**src/rtl/cpu_pkg.sv**
```systemverilog
// Shared veriRISC constants: opcode and phase encodings plus the ALU-opcode helper.
// The controller, its phase counter and the datapath decode all import this.
package cpu_pkg;

    localparam int WIDTH = 3;

    localparam logic [WIDTH-1:0] HLT = 3'd0;
    localparam logic [WIDTH-1:0] SKZ = 3'd1;
    localparam logic [WIDTH-1:0] ADD = 3'd2;
    localparam logic [WIDTH-1:0] AND = 3'd3;
    localparam logic [WIDTH-1:0] XOR = 3'd4;
    localparam logic [WIDTH-1:0] LDA = 3'd5;
    localparam logic [WIDTH-1:0] STO = 3'd6;
    localparam logic [WIDTH-1:0] JMP = 3'd7;

    localparam logic [WIDTH-1:0] INST_ADDR  = 3'd0;
    localparam logic [WIDTH-1:0] INST_FETCH = 3'd1;
    localparam logic [WIDTH-1:0] INST_LOAD  = 3'd2;
    localparam logic [WIDTH-1:0] IDLE       = 3'd3;
    localparam logic [WIDTH-1:0] OP_ADDR    = 3'd4;
    localparam logic [WIDTH-1:0] OP_FETCH   = 3'd5;
    localparam logic [WIDTH-1:0] ALU_OP     = 3'd6;
    localparam logic [WIDTH-1:0] STORE      = 3'd7;

    // Opcodes whose result comes back through the ALU into the accumulator.
    function automatic logic is_aluop(input logic [WIDTH-1:0] op);
        return (op == ADD) || (op == AND) || (op == XOR) || (op == LDA);
    endfunction

endpackage

```
**src/rtl/cpu_controller_if.sv**
```systemverilog
// Controller-to-datapath bundle: instruction inputs, strobes and debug phase.
// master = the sequencer, slave = the datapath/instruction register side.
interface cpu_controller_if;
    import cpu_pkg::*;

    logic [WIDTH-1:0] opcode;
    logic             zero;
    logic             sel;
    logic             rd;
    logic             ld_ir;
    logic             inc_pc;
    logic             ld_pc;
    logic             halt;
    logic             data_e;
    logic             ld_ac;
    logic             wr;
    logic [WIDTH-1:0] phase;

    modport master (
        input  opcode, zero,
        output sel, rd, ld_ir, inc_pc, ld_pc, halt, data_e, ld_ac, wr, phase
    );

    modport slave (
        output opcode, zero,
        input  sel, rd, ld_ir, inc_pc, ld_pc, halt, data_e, ld_ac, wr, phase
    );

endinterface

```
**src/rtl/phase_counter.sv**
```systemverilog
// 3-bit wrapping instruction-phase counter; synchronous reset, held while disabled.
module phase_counter
    import cpu_pkg::*;
(
    input  logic             clk,
    input  logic             rst,
    input  logic             enable,
    output logic [WIDTH-1:0] count
);

    // NOTE: sequential state uses non-blocking assignments so every flop samples pre-edge values.
    always_ff @(posedge clk) begin
        if (rst)
            count <= INST_ADDR;
        else if (enable)
            count <= count + 3'd1;
    end

endmodule

```
**src/rtl/cpu_controller.sv**
```systemverilog
// veriRISC instruction sequencer: steps 8 phases per instruction and decodes
// phase/opcode/zero into datapath strobes, with a sticky halt on HLT.
module cpu_controller
    import cpu_pkg::*;
(
    input  logic              clk,
    input  logic              rst,
    cpu_controller_if.master  bus
);

    logic [WIDTH-1:0] phase;
    logic             halt_req;
    logic             halt_reg;
    logic             halt;
    logic             aluop;

    logic sel, rd, ld_ir, inc_pc, ld_pc, data_e, ld_ac, wr;

    assign aluop    = is_aluop(bus.opcode);
    assign halt_req = (phase == OP_ADDR) && (bus.opcode == HLT);
    // Request term makes halt visible in the same cycle the HLT is decoded.
    assign halt     = halt_req | halt_reg;

    always_ff @(posedge clk) begin
        if (rst)
            halt_reg <= 1'b0;
        else if (halt_req)
            halt_reg <= 1'b1;
    end

    phase_counter u_phase_counter (
        .clk    (clk),
        .rst    (rst),
        .enable (!halt),
        .count  (phase)
    );

    // NOTE: every strobe gets a default before the case so no latch is inferred.
    always_comb begin
        sel    = 1'b0;
        rd     = 1'b0;
        ld_ir  = 1'b0;
        inc_pc = 1'b0;
        ld_pc  = 1'b0;
        data_e = 1'b0;
        ld_ac  = 1'b0;
        wr     = 1'b0;
        case (phase)
            INST_ADDR: begin
                sel = 1'b1;
            end
            INST_FETCH: begin
                sel = 1'b1;
                rd  = 1'b1;
            end
            INST_LOAD, IDLE: begin
                sel   = 1'b1;
                rd    = 1'b1;
                ld_ir = 1'b1;
            end
            OP_ADDR: begin
                inc_pc = (bus.opcode != HLT);
            end
            OP_FETCH: begin
                rd = aluop;
            end
            ALU_OP: begin
                rd     = aluop;
                inc_pc = (bus.opcode == SKZ) && bus.zero;
                ld_pc  = (bus.opcode == JMP);
                data_e = (bus.opcode == STO);
            end
            STORE: begin
                // JMP raises both PC strobes; the counter's load priority makes the target win.
                rd     = aluop;
                ld_ac  = aluop;
                inc_pc = (bus.opcode == JMP);
                ld_pc  = (bus.opcode == JMP);
                data_e = (bus.opcode == STO);
                wr     = (bus.opcode == STO);
            end
            default: ;
        endcase
        if (halt) begin
            sel    = 1'b0;
            rd     = 1'b0;
            ld_ir  = 1'b0;
            inc_pc = 1'b0;
            ld_pc  = 1'b0;
            data_e = 1'b0;
            ld_ac  = 1'b0;
            wr     = 1'b0;
        end
    end

    assign bus.sel    = sel;
    assign bus.rd     = rd;
    assign bus.ld_ir  = ld_ir;
    assign bus.inc_pc = inc_pc;
    assign bus.ld_pc  = ld_pc;
    assign bus.halt   = halt;
    assign bus.data_e = data_e;
    assign bus.ld_ac  = ld_ac;
    assign bus.wr     = wr;
    assign bus.phase  = phase;

endmodule

```
**src/flat_wrapper.sv**
```systemverilog
// flat-port wrapper written by rule: the top's interface ports become plain ports
module cpu_controller_flat import cpu_pkg::*;
  (clk, rst, bus_opcode, bus_zero, bus_sel, bus_rd, bus_ld_ir, bus_inc_pc, bus_ld_pc, bus_halt, bus_data_e, bus_ld_ac, bus_wr, bus_phase);
  cpu_controller_if bus_i ();
  input  logic clk;
  input  logic rst;
  input wire logic [$bits(bus_i.opcode)-1:0] bus_opcode;
  input wire logic [$bits(bus_i.zero)-1:0] bus_zero;
  output wire logic [$bits(bus_i.sel)-1:0] bus_sel;
  output wire logic [$bits(bus_i.rd)-1:0] bus_rd;
  output wire logic [$bits(bus_i.ld_ir)-1:0] bus_ld_ir;
  output wire logic [$bits(bus_i.inc_pc)-1:0] bus_inc_pc;
  output wire logic [$bits(bus_i.ld_pc)-1:0] bus_ld_pc;
  output wire logic [$bits(bus_i.halt)-1:0] bus_halt;
  output wire logic [$bits(bus_i.data_e)-1:0] bus_data_e;
  output wire logic [$bits(bus_i.ld_ac)-1:0] bus_ld_ac;
  output wire logic [$bits(bus_i.wr)-1:0] bus_wr;
  output wire logic [$bits(bus_i.phase)-1:0] bus_phase;
  assign bus_i.opcode = bus_opcode;
  assign bus_i.zero = bus_zero;
  assign bus_sel = bus_i.sel;
  assign bus_rd = bus_i.rd;
  assign bus_ld_ir = bus_i.ld_ir;
  assign bus_inc_pc = bus_i.inc_pc;
  assign bus_ld_pc = bus_i.ld_pc;
  assign bus_halt = bus_i.halt;
  assign bus_data_e = bus_i.data_e;
  assign bus_ld_ac = bus_i.ld_ac;
  assign bus_wr = bus_i.wr;
  assign bus_phase = bus_i.phase;
  cpu_controller u_core (.clk(clk), .rst(rst), .bus(bus_i));
endmodule
```
**config.mk**
```make
export PLATFORM = ihp-sg13g2
export DESIGN_NAME = cpu_controller_flat
export DESIGN_NICKNAME = d
export VERILOG_FILES = /design/src/rtl/cpu_pkg.sv /design/src/rtl/cpu_controller_if.sv /design/src/rtl/phase_counter.sv /design/src/rtl/cpu_controller.sv /design/src/flat_wrapper.sv
export SDC_FILE = /design/constraint.sdc
export NUM_CORES = 1
export LEC_CHECK = 0
export ABC_CLOCK_PERIOD_IN_PS = 1100
export BUFFER_PORTS_ARGS = -buffer_cell sg13g2_buf_2
export CORE_AREA = 20 20 83 86
export DETAILED_ROUTE_END_ITERATION = 6
export DIE_AREA = 0 0 103 106
export HOLD_SLACK_MARGIN = 0.06
export PLACE_DENSITY = 0.36
export SYNTH_ARGS = -nofsm -noshare
export SYNTH_HDL_FRONTEND = slang
export SYNTH_HIERARCHICAL = 1
export SYNTH_SLANG_ARGS = --single-unit
```
**constraint.sdc**
```tcl
create_clock -name clk -period 1.1 [get_ports clk]
set_input_delay 0.055 -clock clk [delete_from_list [all_inputs] [get_ports clk]]
set_output_delay 0.055 -clock clk [all_outputs]
set_load 0.01 [all_outputs]
```
# [After elaboration in Yosys (flattened, before gate mapping)]
# Index checks and enable logic that the tools add are counted.
[totals] regBits=4 output_inout_bits=12 inputBits=6 elab_cells=47
[op_classes] eq_ne=14 n_bitwise=1 muxes=16 addsub=1 reduce_logical=13
[op_table] operator="$eq A3 B3 Y1 const B" count=8
[op_table] operator="$mux W1" count=14
[op_table] operator="$eq A3 B2 Y1 const B" count=4
[op_table] operator="$eq A3 B1 Y1 const B" count=2
[op_table] operator="$logic_not A3 Y1" count=2
[op_table] operator="$reduce_or A3 Y1" count=2
[op_table] operator="$reduce_or A2 Y1" count=2
[op_table] operator="$reduce_or A4 Y1" count=1
[op_table] operator="$add A3 B1 Y3 const B" count=1
[op_table] operator="$logic_or A1 B1 Y1" count=3
[op_table] operator="$pmux W1 S3" count=1
[op_table] operator="$reduce_bool A3 Y1" count=1
[op_table] operator="$logic_and A1 B1 Y1" count=2
[op_table] operator="$pmux W1 S2" count=1
[op_table] operator="$or A1 B1 Y1" count=1

# [Longest topological paths before layout]
# Gate-level depths: netlist (run 1).
[logic_depth] ltp_word=6 ltp_mapped=5 mapped_depth_nobuf=5

# [Cells and area by module]
# Netlist (run 1), hierarchy kept.
[modules_own_cells] module="cpu_controller" seq_area_each_um2=49.0 n_inst=1 area_per_inst_um2=315.7 cells_per_inst=28
[modules_own_cells] module="phase_counter" seq_area_each_um2=147.0 n_inst=1 area_per_inst_um2=235.9 cells_per_inst=12

# [Worst setup path after synthesis (run 1)]
# Ideal clock, no wire load.
[synth_path] path_type="flip-flop to flip-flop" start="reg u_core.u_phase_counter.count[1]" end="reg u_core.u_phase_counter.count[2]" path_buffers=0 t_required_ns=0.979 path_stages_with_launch=6 synth_period_minus_slack_ns=0.893 setup_ns=0.121 arrival_ns=0.771 slack_ns=0.207 path_cell_list="dfrbpq_1 -> nor4_2 -> a21oi_1 -> nand3_1 -> xor2_1 -> nor2_1"
[synth_between] elab_chain_cells=3 word_cells_on_any_way=4 classes_between="add/sub: 1; eq/ne: 1; bitwise: 1; reduce/logical: 1"
[synth_lines] item="start, declared" line_no="phase_counter.sv:8" source="output logic [WIDTH-1:0] count"
[synth_lines] item="start signal, assigned" line_no="phase_counter.sv:16" source="count <= count + 3'd1;"
[synth_lines] item="branches (longest 3 deep; another with $add A3 B1 Y3)"
# Several ways; the timed one is not identified.
# A chain may end at the register's enable or synchronous reset.

# [Worst setup path after layout (run 1)]
[layout_path] start="reg u_core.u_phase_counter.count[0]" end="out bus_inc_pc"
[layout_between] elab_chain_cells=4 word_cells_on_any_way=7 classes_between="eq/ne: 3; mux: 2; bitwise: 1; reduce/logical: 1"
[layout_lines] item="$eq A3 B3 Y1" line_no="cpu_controller.sv:20, cpu_controller.sv:48"
[layout_lines] item="$logic_and A1 B1 Y1" line_no="cpu_controller.sv:20" source="assign halt_req = (phase == OP_ADDR) && (bus.opcode == HLT);"
[layout_lines] item="$or A1 B1 Y1" line_no="cpu_controller.sv:22" source="assign halt = halt_req | halt_reg;"
[layout_lines] item="$mux W1 (*)" line_no="cpu_controller.sv:84" source="if (halt) begin"
[layout_lines] item="end, declared" line_no="flat_wrapper.sv:12" source="output wire logic [$bits(bus_i.inc_pc)-1:0] bus_inc_pc;"
# Mark *: on every way between the ends. The rest lies on a longest branch, timed or not.

==> qor.csv, run 1 <==
stage,metric,value,unit
run_status,status,"complete, no violations",
power_and_ir_drop,peakVddDrop,0.00410,V
cells_and_area,multi_input_area,319,um^2
timing,timing.fmax,1.04,GHz
run,maxCapViolCount,0,
synthesis,yosysUniqueCellTypes,20,
synthesis,yosysTopAreaCell,dfrbpq_1,
cells_and_area,largest_reg_flops,3,
hold_path,hp-class,in2reg,
detailed_routing,wl,1420,um
floorplanning,start_util,14.6,%
power_and_ir_drop,powerDensity,494,mW/mm^2
cells_and_area,fill_cells,291,
synthesis,yosys_warnings,5,
synthesis,ys_top_cells_by_area,"dfrbpq_1, nor2_1, nor4_2",
place,dp.cells,62,
clock_network,postCtsSetupBuffers,0,
critical_path,cpPeakStageDelay,180,ps
timing,finalCritPeriodShare,87.8,%
clock_network,cts.reportedPaths.clkPinSlew,30,ps
critical_path,start_kind,flop,
detailed_routing,drt_pass1_iterations,2,
clock_network,htreeDepth,1,
timing,drv_fanout,0,
cells_and_area,fin_area,786,um^2
grt,overflow,0,
synthesis,syn_inst,40,
grt,antenna_found_initial,0,
critical_path,worst-setup-path-type,reg2out,
detailed_routing,routed_via_density,4.64,
place,postPlaceCellArea,742,um^2
cells_and_area,instances_no_fill,66,
timing,skew,2.98,ps
cells_and_area,nets,74,
place,gp_congestion,0.522,
floorplanning,die_width,103,um
synthesis,synth_area,552,um^2
power_and_ir_drop,p_leak,186,nW
timing,slew_violations,0,
floorplanning,rows,16,
detailed_routing,ant_nets,0,
timing,slew_headroom,91.9,%
grt,grt_max_degree,8,
detailed_routing,route.detailed.drc,0,
timing,max_slew.worst_pin.slew,202,ps
place,place_hpwl,1190,um
floorplanning,io_pins,18,
clock_network,holdBufCountCts,1,
grt,track_usage,1.85,%
critical_path,critPathMaxFanout,7,
synthesis,yosysTopAreaCellShare,35.5,%
cells_and_area,layout_commonest_cell,buf_2,
timing,period_minus_slack,966,ps
cells_and_area,final-seq-area,196,um^2
clock_network,cts_buffer_depth,2,
floorplanning,tap_cells,0,
cells_and_area,synthToLayoutAreaGrowth,42.4,%
cells_and_area,antennaDiodeCount,0,
critical_path,critical_path_required,1040,ps
grt,grt_pass1_vias,335,
floorplanning,die-height,106,um
synthesis,ys_seq_area_share,35.5,%
clock_network,worstSkewPairLatency,140,ps
clock_network,numCtsBuffers,3,
detailed_routing,drt-wirelength-per-cell,21.5,um
critical_path,worstPathArrival,910,ps
critical_path,worstPathCellList,buf_1 -> inv_1 -> nor4_1 -> a21o_1 -> buf_2,
floorplanning,coreArea,0.00377,mm^2
detailed_routing,vias,306,
clock_network,cts_resized,0,
timing,setup_viol,0,
critical_path,critPathCaptureType,output pin,
detailed_routing,drtIter0Drc,15,
cells_and_area,drive_gt1_share,34.8,%
place,port_buffers,17,
synthesis,syn_avg_cell_area,13.8,um^2
critical_path,slowest_stage,dfrbpq_1,
synthesis,synth_seq_cells,4,
grt,grt_pass1_wl,2070,um
cells_and_area,layout_common_cells,"buf_2, nor2_1",
clock_network,cts_tree,done,
timing,fin_tns_setup,0,ps
timing,rsz0062_at_grt,false,
clock_network,cts.sinks,4,
floorplanning,dieArea,0.0109,mm^2
timing,hold_viol_final,0,
clock_network,cts_root_buffer,buf_2,
## worst max-delay path, delay by kind of cell, from the launching register on
family / cells / cell delay [ps]
simple gates: 1 / 160
compound gates: 1 / 100
flops: 1 / 180
buf+inv: 3 / 320
## final cells by class
class / count / area share (%)
Multi-Input combinational cell: 30 / 40.6
Sequential cell: 4 / 24.9
Timing Repair Buffer: 21 / 24.5
Tie cell: 4 / 3.70
Clock buffer: 3 / 3.46
Inverter: 4 / 2.77
## synth_stat cells
| cell type | n |
|---|---|
| a21o_1 | 1 |
| a21oi_1 | 1 |
| a221oi_1 | 1 |
| and2_1 | 1 |
| dfrbpq_1 | 4 |
| inv_1 | 4 |
| nand2_1 | 4 |
| nand2b_1 | 1 |
| nand2b_2 | 1 |
| nand3_1 | 1 |
| nor2_1 | 6 |
| nor2b_1 | 1 |
| nor3_1 | 2 |
| nor4_1 | 2 |
| nor4_2 | 2 |
| o21ai_1 | 1 |
| or2_1 | 1 |
| tiehi | 2 |
| xnor2_1 | 2 |
| xor2_1 | 2 |
## through the flow
step                      util, %  hold slack [ps]  power [mW]  setup WS (ps)
after global routing         20.8              343       0.407           48.9
after CTS                    20.8              308       0.394            114
after global placement       19.7              203       0.303            214
after detailed placement     19.7              201       0.302            182
final                        20.8              308       0.388            134
after floorplan                 -              111       0.259            207
## per-layer routing
metal	track usage [%]	up-vias	wire [um]
Metal5	0	-	0
Metal4	0	0	0
Metal3	3.16	0	670
Metal2	4.41	123	746
Metal1	-	183	-
## where the power goes
| part | switching, mW | internal, mW |
|---|---|---|
| logic | 0.0460 | 0.0386 |
| clock network | 0.0348 | 0.0531 |
| registers | 0.00607 | 0.209 |
## cell families after synthesis
group,Yosys count,share of synthesized area [%]
DFF,4,35.5
AOI/OAI and AO/OA,4,8.22
xor gates and xnor gates,4,10.5
buffers and inverters,4,3.95
other,2,2.63
and+or+nand+nor,22,39.1
## worst paths after layout
kind,slack (ps),to,cells after the start,startpoint
setup / recovery,130,bus_inc_pc,5,u_core/u_phase_counter/count[0]$_SDFFE_PP0P_
hold / removal,310,u_core/halt_reg$_SDFFE_PP0P_,4,bus_opcode[2]
setup reg to reg,180,u_core/u_phase_counter/count[2]$_SDFFE_PP0P_,5,u_core/u_phase_counter/count[2]$_SDFFE_PP0P_
hold reg to reg,430,u_core/halt_reg$_SDFFE_PP0P_,2,u_core/halt_reg$_SDFFE_PP0P_
No activity file was read; power rests on OpenSTA's default activity.
==> run 2: changes to the inputs <==
--- a/config.mk
+++ b/config.mk
@@ -5,7 +5,7 @@
 export SDC_FILE = /design/constraint.sdc
 export NUM_CORES = 1
 export LEC_CHECK = 0
-export ABC_CLOCK_PERIOD_IN_PS = 1100
+export ABC_CLOCK_PERIOD_IN_PS = 960
 export BUFFER_PORTS_ARGS = -buffer_cell sg13g2_buf_2
 export CORE_AREA = 20 20 83 86
 export DETAILED_ROUTE_END_ITERATION = 6
==> constraint.sdc (replaced) <==
create_clock -name clk -period 0.96 [get_ports clk]
set_input_delay 0.048 -clock clk [delete_from_list [all_inputs] [get_ports clk]]
set_output_delay 0.048 -clock clk [all_outputs]
set_load 0.01 [all_outputs]
==> qor.csv, run 2 (synthesized netlist as in run 1, its figures left out) <==
stage,metric,value,unit,change
run_status,status,"complete, no violations",,unchanged
hold_path,hp-class,in2reg,,unchanged
grt,antenna_found_initial,0,,unchanged
timing,timing.fmax,1.13,GHz,
place,port_buffers,17,,unchanged
critical_path,critPathCaptureType,output pin,,unchanged
detailed_routing,ant_nets,0,,unchanged
critical_path,critPathMaxFanout,6,,was 7
critical_path,worstPathArrival,840,ps,was 910 ps
place,place_hpwl,1210,um,was 1190 um
hold_path,hold_path.startpoint,bus_opcode[2],,unchanged
floorplanning,die_width,103,um,unchanged
detailed_routing,drt-wirelength-per-cell,20.8,um,was 21.5 um
critical_path,reg2reg_to,u_core/u_phase_counter/count[2]$_SDFFE_PP0P_,,unchanged
detailed_routing,drt_pass1_iterations,5,,was 2
timing,fin_ws,74.2,ps,was 134 ps
cells_and_area,final_util,22.2,%,was 20.8%
critical_path,reg2reg_depth,5,,unchanged
place,dp.cells,63,,was 62
floorplanning,start_util,14.6,%,unchanged
grt,overflow,0,,unchanged
power_and_ir_drop,peakVddDrop,0.00434,V,was 0.00410 V
timing,setup_viol,0,,unchanged
timing,fin_tns_setup,0,ps,unchanged
clock_network,cts_buffer_depth,2,,unchanged
hold_path,whs_endpoint,u_core/halt_reg$_SDFFE_PP0P_,,unchanged
power_and_ir_drop,total_power,0.462,mW,was 0.388 mW
floorplanning,tap_cells,0,,unchanged
detailed_routing,route.detailed.drc,0,,unchanged
power_and_ir_drop,powerDensity,551,mW/mm^2,was 494 mW/mm^2
critical_path,worstPathCellList,buf_8 -> nand2b_2 -> nor4_2 -> and2_1 -> buf_2,,was buf_1 -> inv_1 -> nor4_1 -> a21o_1 -> buf_2
place,pre_cts_ws,104,ps,was 182 ps
timing,finalCritPeriodShare,92.3,%,
cells_and_area,drive_gt1_share,40.6,%,was 34.8%
floorplanning,io_pins,18,,unchanged
timing,slew_violations,0,,unchanged
clock_network,cts_root_buffer,buf_2,,unchanged
timing,hold_viol_final,0,,unchanged
clock_network,cts.reportedPaths.clkPinSlew,30,ps,about the same
critical_path,rrSetupSlack,80,ps,was 180 ps
cells_and_area,fill_cells,279,,was 291
critical_path,start_kind,flop,,unchanged
detailed_routing,vias,313,,was 306
critical_path,crit_family,simple AND/OR/NAND/NOR gates,,was buffers and inverters
detailed_routing,routed_via_density,4.54,,was 4.64
clock_network,numCtsBuffers,3,,unchanged
place,gp_congestion,0.512,,was 0.522
grt,grt_pass1_wl,2100,um,was 2070 um
cells_and_area,layout_common_cells,"buf_2, nor2_1, inv_1, tiehi",,"was buf_2, nor2_1"
cells_and_area,fin_area,838,um^2,was 786 um^2
cells_and_area,instances_no_fill,69,,was 66
cells_and_area,antennaDiodeCount,0,,unchanged
timing,period_minus_slack,886,ps,
critical_path,critical_path_required,910,ps,was 1040 ps
run,maxCapViolCount,0,,unchanged
critical_path,r2r-start,u_core/u_phase_counter/count[1]$_SDFFE_PP0P_,,was u_core/u_phase_counter/count[2]$_SDFFE_PP0P_
place,postPlaceCellArea,751,um^2,was 742 um^2
clock_network,worstSkewPairLatency,140,ps,about the same
timing,drv_fanout,0,,unchanged
timing,slew_headroom,91.6,%,was 91.9%
floorplanning,rows,16,,unchanged
critical_path,worst-setup-path-type,reg2out,,unchanged
critical_path,cpPeakStageDelay,200,ps,was 180 ps
cells_and_area,layout_commonest_cell,buf_2,,unchanged
grt,track_usage,1.87,%,was 1.85%
clock_network,cts.sinks,4,,unchanged
cells_and_area,largest_reg_flops,3,,unchanged
critical_path,critical_path_buf_inv_count,2,,was 3
power_and_ir_drop,p_leak,186,nW,about the same
cells_and_area,synthToLayoutAreaGrowth,52.0,%,was 42.4%
grt,grt_max_degree,8,,unchanged
floorplanning,dieArea,0.0109,mm^2,unchanged
timing,rsz0062_at_grt,true,,was false
cells_and_area,nets,77,,was 74
clock_network,cts_tree,done,,unchanged
clock_network,htreeDepth,1,,unchanged
detailed_routing,wl,1430,um,was 1420 um
hold_path,whs_path_depth,4,,unchanged
floorplanning,coreArea,0.00377,mm^2,unchanged
detailed_routing,drtIter0Drc,15,,unchanged
grt,grt_pass1_vias,324,,was 335
timing,whs,315,ps,was 308 ps
timing,skew,3.75,ps,was 2.98 ps
timing,max_slew.worst_pin.slew,210,ps,was 202 ps
critical_path,slowest_stage,dfrbpq_2,,was dfrbpq_1
floorplanning,die-height,106,um,unchanged
[run 2: cell types whose count changed in the layout (fill, tap and decap cells not counted), sizes merged]
cell,delta
buf,+3
[run 2: worst max path at each step]
stage,slack [ps],depth (start not counted),to,from
after floorplan,70,5,u_core/u_phase_counter/count[2]$_SDFFE_PP0P_,u_core/u_phase_counter/count[1]$_SDFFE_PP0P_
after CTS,5,5,bus_wr,u_core/u_phase_counter/count[2]$_SDFFE_PP0P_
after global routing,-7,5,u_core/u_phase_counter/count[2]$_SDFFE_PP0P_,u_core/u_phase_counter/count[1]$_SDFFE_PP0P_
after global placement,100,5,u_core/u_phase_counter/count[2]$_SDFFE_PP0P_,u_core/u_phase_counter/count[2]$_SDFFE_PP0P_
final,70,5,bus_wr,u_core/u_phase_counter/count[1]$_SDFFE_PP0P_
after detailed placement,100,5,u_core/u_phase_counter/count[2]$_SDFFE_PP0P_,u_core/u_phase_counter/count[1]$_SDFFE_PP0P_
[run 2: power breakdown]
part / total, mW / switching, mW / internal [mW]
clock: 0.101 / 0.0399 / 0.0608
combinational: 0.115 / 0.0572 / 0.0575
sequential: 0.246 / 0.00516 / 0.241
[run 2: worst register-to-register path, stage by stage (launching register included)]
cell and delay [ps]:
dfrbpq_2 190, nor4_2 160, a21oi_1 190, nand3_1 80
xor2_1 110, nor2_1 40
[run 2: area by class of cell]
class                      instances  area, um^2  share of cell area [%]
clock buffer                       3        27.2                    3.25
inverter                           4        21.8                    2.60
multi-input combinational         30         323                    38.5
sequential                         4         198                    23.6
tie                                4        29.0                    3.46
timing repair buffer              24         240                    28.6
[run 2: routing by layer]
| metal | global-route usage (%) | vias up | wire length [um] |
|---|---|---|---|
| Metal4 | 0 | 0 | 15 |
| Metal2 | 4.28 | 118 | 715 |
| Metal5 | 0 | - | 0 |
| Metal1 | - | 191 | - |
| Metal3 | 3.32 | 4 | 703 |
[run 2: what timing repair did]
| item | in CTS | in global routing |
|---|---|---|
| hold endpoints to repair | 4 | 0 |
| gates resized for setup | 1 | 6 |
| endpoints found under the setup margin | 2 | 2 |
| hold buffers | 1 | 0 |
| pin swaps | 0 | 2 |
| setup buffers | 0 | 2 |
==> run 3: changes to the inputs <==
--- a/config.mk
+++ b/config.mk
@@ -7,9 +7,9 @@
 export LEC_CHECK = 0
 export ABC_CLOCK_PERIOD_IN_PS = 960
 export BUFFER_PORTS_ARGS = -buffer_cell sg13g2_buf_2
-export CORE_AREA = 20 20 83 86
+export CORE_AREA = 18 18 81 84
 export DETAILED_ROUTE_END_ITERATION = 6
-export DIE_AREA = 0 0 103 106
+export DIE_AREA = 0 0 99 102
 export HOLD_SLACK_MARGIN = 0.06
 export PLACE_DENSITY = 0.36
 export SYNTH_ARGS = -nofsm -noshare
==> constraint.sdc (replaced) <==
create_clock -name clk -period 0.96 [get_ports clk]
set_input_delay 0.048 -clock clk [delete_from_list [all_inputs] [get_ports clk]]
set_output_delay 0.048 -clock clk [all_outputs]
set_load 0.05 [all_outputs]
==> qor.csv, run 3 (synthesized netlist as in run 1, its figures left out) <==
stage,metric,value,unit,change
grt,grt_pass1_wl,2280,um,was 2100 um
critical_path,worst-setup-path-type,reg2out,,unchanged
timing,fin_tns_setup,0,ps,unchanged
power_and_ir_drop,total_power,0.526,mW,was 0.462 mW
clock_network,cts_buffer_depth,2,,unchanged
critical_path,reg2reg_to,u_core/u_phase_counter/count[2]$_SDFFE_PP0P_,,unchanged
hold_path,hold_path.startpoint,bus_opcode[2],,unchanged
timing,timing.fmax,1.10,GHz,was 1.13 GHz
timing,period_minus_slack,912,ps,was 886 ps
place,port_buffers,17,,unchanged
cells_and_area,antennaDiodeCount,0,,unchanged
power_and_ir_drop,internal_power,0.372,mW,was 0.359 mW
power_and_ir_drop,seqPwrFrac,47.6,%,was 53.3%
power_and_ir_drop,p_clk_share,22.9,%,was 21.9%
power_and_ir_drop,power_switching,0.154,mW,was 0.102 mW
place,place_hpwl,1190,um,was 1210 um
cells_and_area,largest_reg_flops,3,,unchanged
power_and_ir_drop,powerDensity,571,mW/mm^2,was 551 mW/mm^2
hold_path,whs_endpoint,u_core/halt_reg$_SDFFE_PP0P_,,unchanged
detailed_routing,routed_via_density,4.47,,was 4.54
hold_path,whs_path_depth,5,,was 4
grt,grt_pass1_vias,385,,was 324
clock_network,htreeDepth,1,,unchanged
clock_network,cts.reportedPaths.clkPinSlew,30,ps,about the same
floorplanning,die_width,99,um,was 103 um
timing,slew_violations,0,,unchanged
timing,finalCritPeriodShare,95.0,%,was 92.3%
critical_path,cp-startpoint,u_core/halt_reg$_SDFFE_PP0P_,,was u_core/u_phase_counter/count[1]$_SDFFE_PP0P_
timing,slew_headroom,93.8,%,was 91.6%
timing,max_slew.worst_pin.slew,155,ps,was 210 ps
detailed_routing,drt_pass1_iterations,3,,was 5
clock_network,cts_root_buffer,buf_2,,unchanged
timing,drv_fanout,0,,unchanged
power_and_ir_drop,combPwrFrac,29.4,%,was 24.8%
detailed_routing,drtIter0Drc,27,,was 15
detailed_routing,ant_nets,0,,unchanged
critical_path,worstPathArrival,860,ps,was 840 ps
cells_and_area,final_util,23.0,%,was 22.2%
run_status,status,"complete, no violations",,unchanged
critical_path,reg2reg_depth,5,,unchanged
floorplanning,coreArea,0.00401,mm^2,was 0.00377 mm^2
detailed_routing,route.detailed.drc,0,,unchanged
timing,skew,0.938,ps,was 3.75 ps
timing,setup_viol,0,,unchanged
run,maxCapViolCount,0,,unchanged
power_and_ir_drop,peakVddDrop,0.0149,V,was 0.00434 V
floorplanning,start_util,13.8,%,was 14.6%
grt,overflow,0,,unchanged
detailed_routing,drt-wirelength-per-cell,19.5,um,was 20.8 um
floorplanning,rows,17,,was 16
cells_and_area,nets,81,,was 77
detailed_routing,wl,1450,um,was 1430 um
clock_network,cts_tree,done,,unchanged
cells_and_area,synthToLayoutAreaGrowth,67.1,%,was 52.0%
grt,track_usage,2.21,%,was 1.87%
timing,rsz0062_at_grt,true,,unchanged
cells_and_area,layout_commonest_cell,buf_2,,unchanged
hold_path,hp-class,in2reg,,unchanged
critical_path,r2r-start,u_core/u_phase_counter/count[1]$_SDFFE_PP0P_,,unchanged
critical_path,rrSetupSlack,110,ps,was 80 ps
critical_path,start_kind,flop,,unchanged
floorplanning,die-height,102,um,was 106 um
critical_path,critPathMaxFanout,5,,was 6
power_and_ir_drop,switching_share,29.2,%,was 22.1%
clock_network,worstSkewPairLatency,140,ps,about the same
timing,hold_viol_final,0,,unchanged
power_and_ir_drop,p_leak,194,nW,was 186 nW
critical_path,critical_path_required,910,ps,about the same
floorplanning,dieArea,0.0101,mm^2,was 0.0109 mm^2
detailed_routing,vias,331,,was 313
cells_and_area,layout_common_cells,"buf_2, buf_1, nor2_1",,"was buf_2, nor2_1, inv_1, tiehi"
place,gp_congestion,0.474,,was 0.512
critical_path,critPathCaptureType,output pin,,unchanged
floorplanning,tap_cells,0,,unchanged
clock_network,numCtsBuffers,3,,unchanged
cells_and_area,fill_cells,309,,was 279
floorplanning,io_pins,18,,unchanged
grt,grt_max_degree,8,,unchanged
cells_and_area,drive_gt1_share,43.2,%,was 40.6%
grt,antenna_found_initial,0,,unchanged
clock_network,cts.sinks,4,,unchanged
==> run 3: changes by cell type in the layout (fill, tap and decap cells not counted), moves of 2 or more <==
cell	previous run	this run
dfrbpq_2	1	4
buf_1	3	10
buf_2	21	17
buf_8	1	3
dfrbpq_1	3	0
==> run 3: stage by stage <==
stage / setup WS, ps / area (um^2) / hold slack (ps) / std cells
finish: 48.0 / 922 / 287 / 74
global route: -43.5 / 922 / 311 / 74
CTS: -21.9 / 838 / 300 / 68
detailed placement: 38.6 / 757 / 198 / 61
global placement: 65.6 / 757 / 198 / 61
floorplan: -205 / 586 / 104 / 42
==> run 3: worst max path at each step <==
stage                                                         endpoint
after floorplan                                                 bus_wr
after global placement    u_core/u_phase_counter/count[2]$_SDFFE_PP0P_
after detailed placement  u_core/u_phase_counter/count[2]$_SDFFE_PP0P_
after CTS                                                     bus_halt
after global routing                                            bus_wr
final                                                           bus_wr
==> run 3: layout make-up <==
type	instances	area, um^2	area share [%]
multi-input combinational	30	337	36.6
timing repair buffer	28	294	31.9
sequential	4	203	22.0
clock buffer	4	34.5	3.74
tie	4	29.0	3.15
inverter	4	23.6	2.56
==> run 3: power groups by stage <==
stage	sequential [mW]	clock, mW	combinational [mW]
after global placement	0.255	0	0.138
after global routing	0.252	0.135	0.168
final	0.251	0.121	0.155
after CTS	0.254	0.123	0.142
after detailed placement	0.256	0	0.137
after floorplan	0.276	0	0.0690
==> run 3: per-layer routing <==
layer / track usage (%) / wire length, um / vias up
Metal1: - / - / 198
Metal2: 5.22 / 762 / 133
Metal3: 3.75 / 684 / 0
Metal4: 0 / 0 / 0
Metal5: 0 / 0 / -
==> run 3: what timing repair did <==
action / 4_1_cts / 5_1_grt
resized for setup: 3 / 6
endpoints found under the hold margin: 4 / 0
pin swaps: 2 / 3
setup buffers: 2 / 6
gates cloned: 0 / 0
hold buffers: 1 / 0
endpoints found under the setup margin: 3 / 8
==> run 3: worst max-delay path, cell delays in order, from the launching register on <==
cell	delay, ps
dfrbpq_2	200
nand2b_2	130
nor4_2	170
and2_2	140
buf_8	90
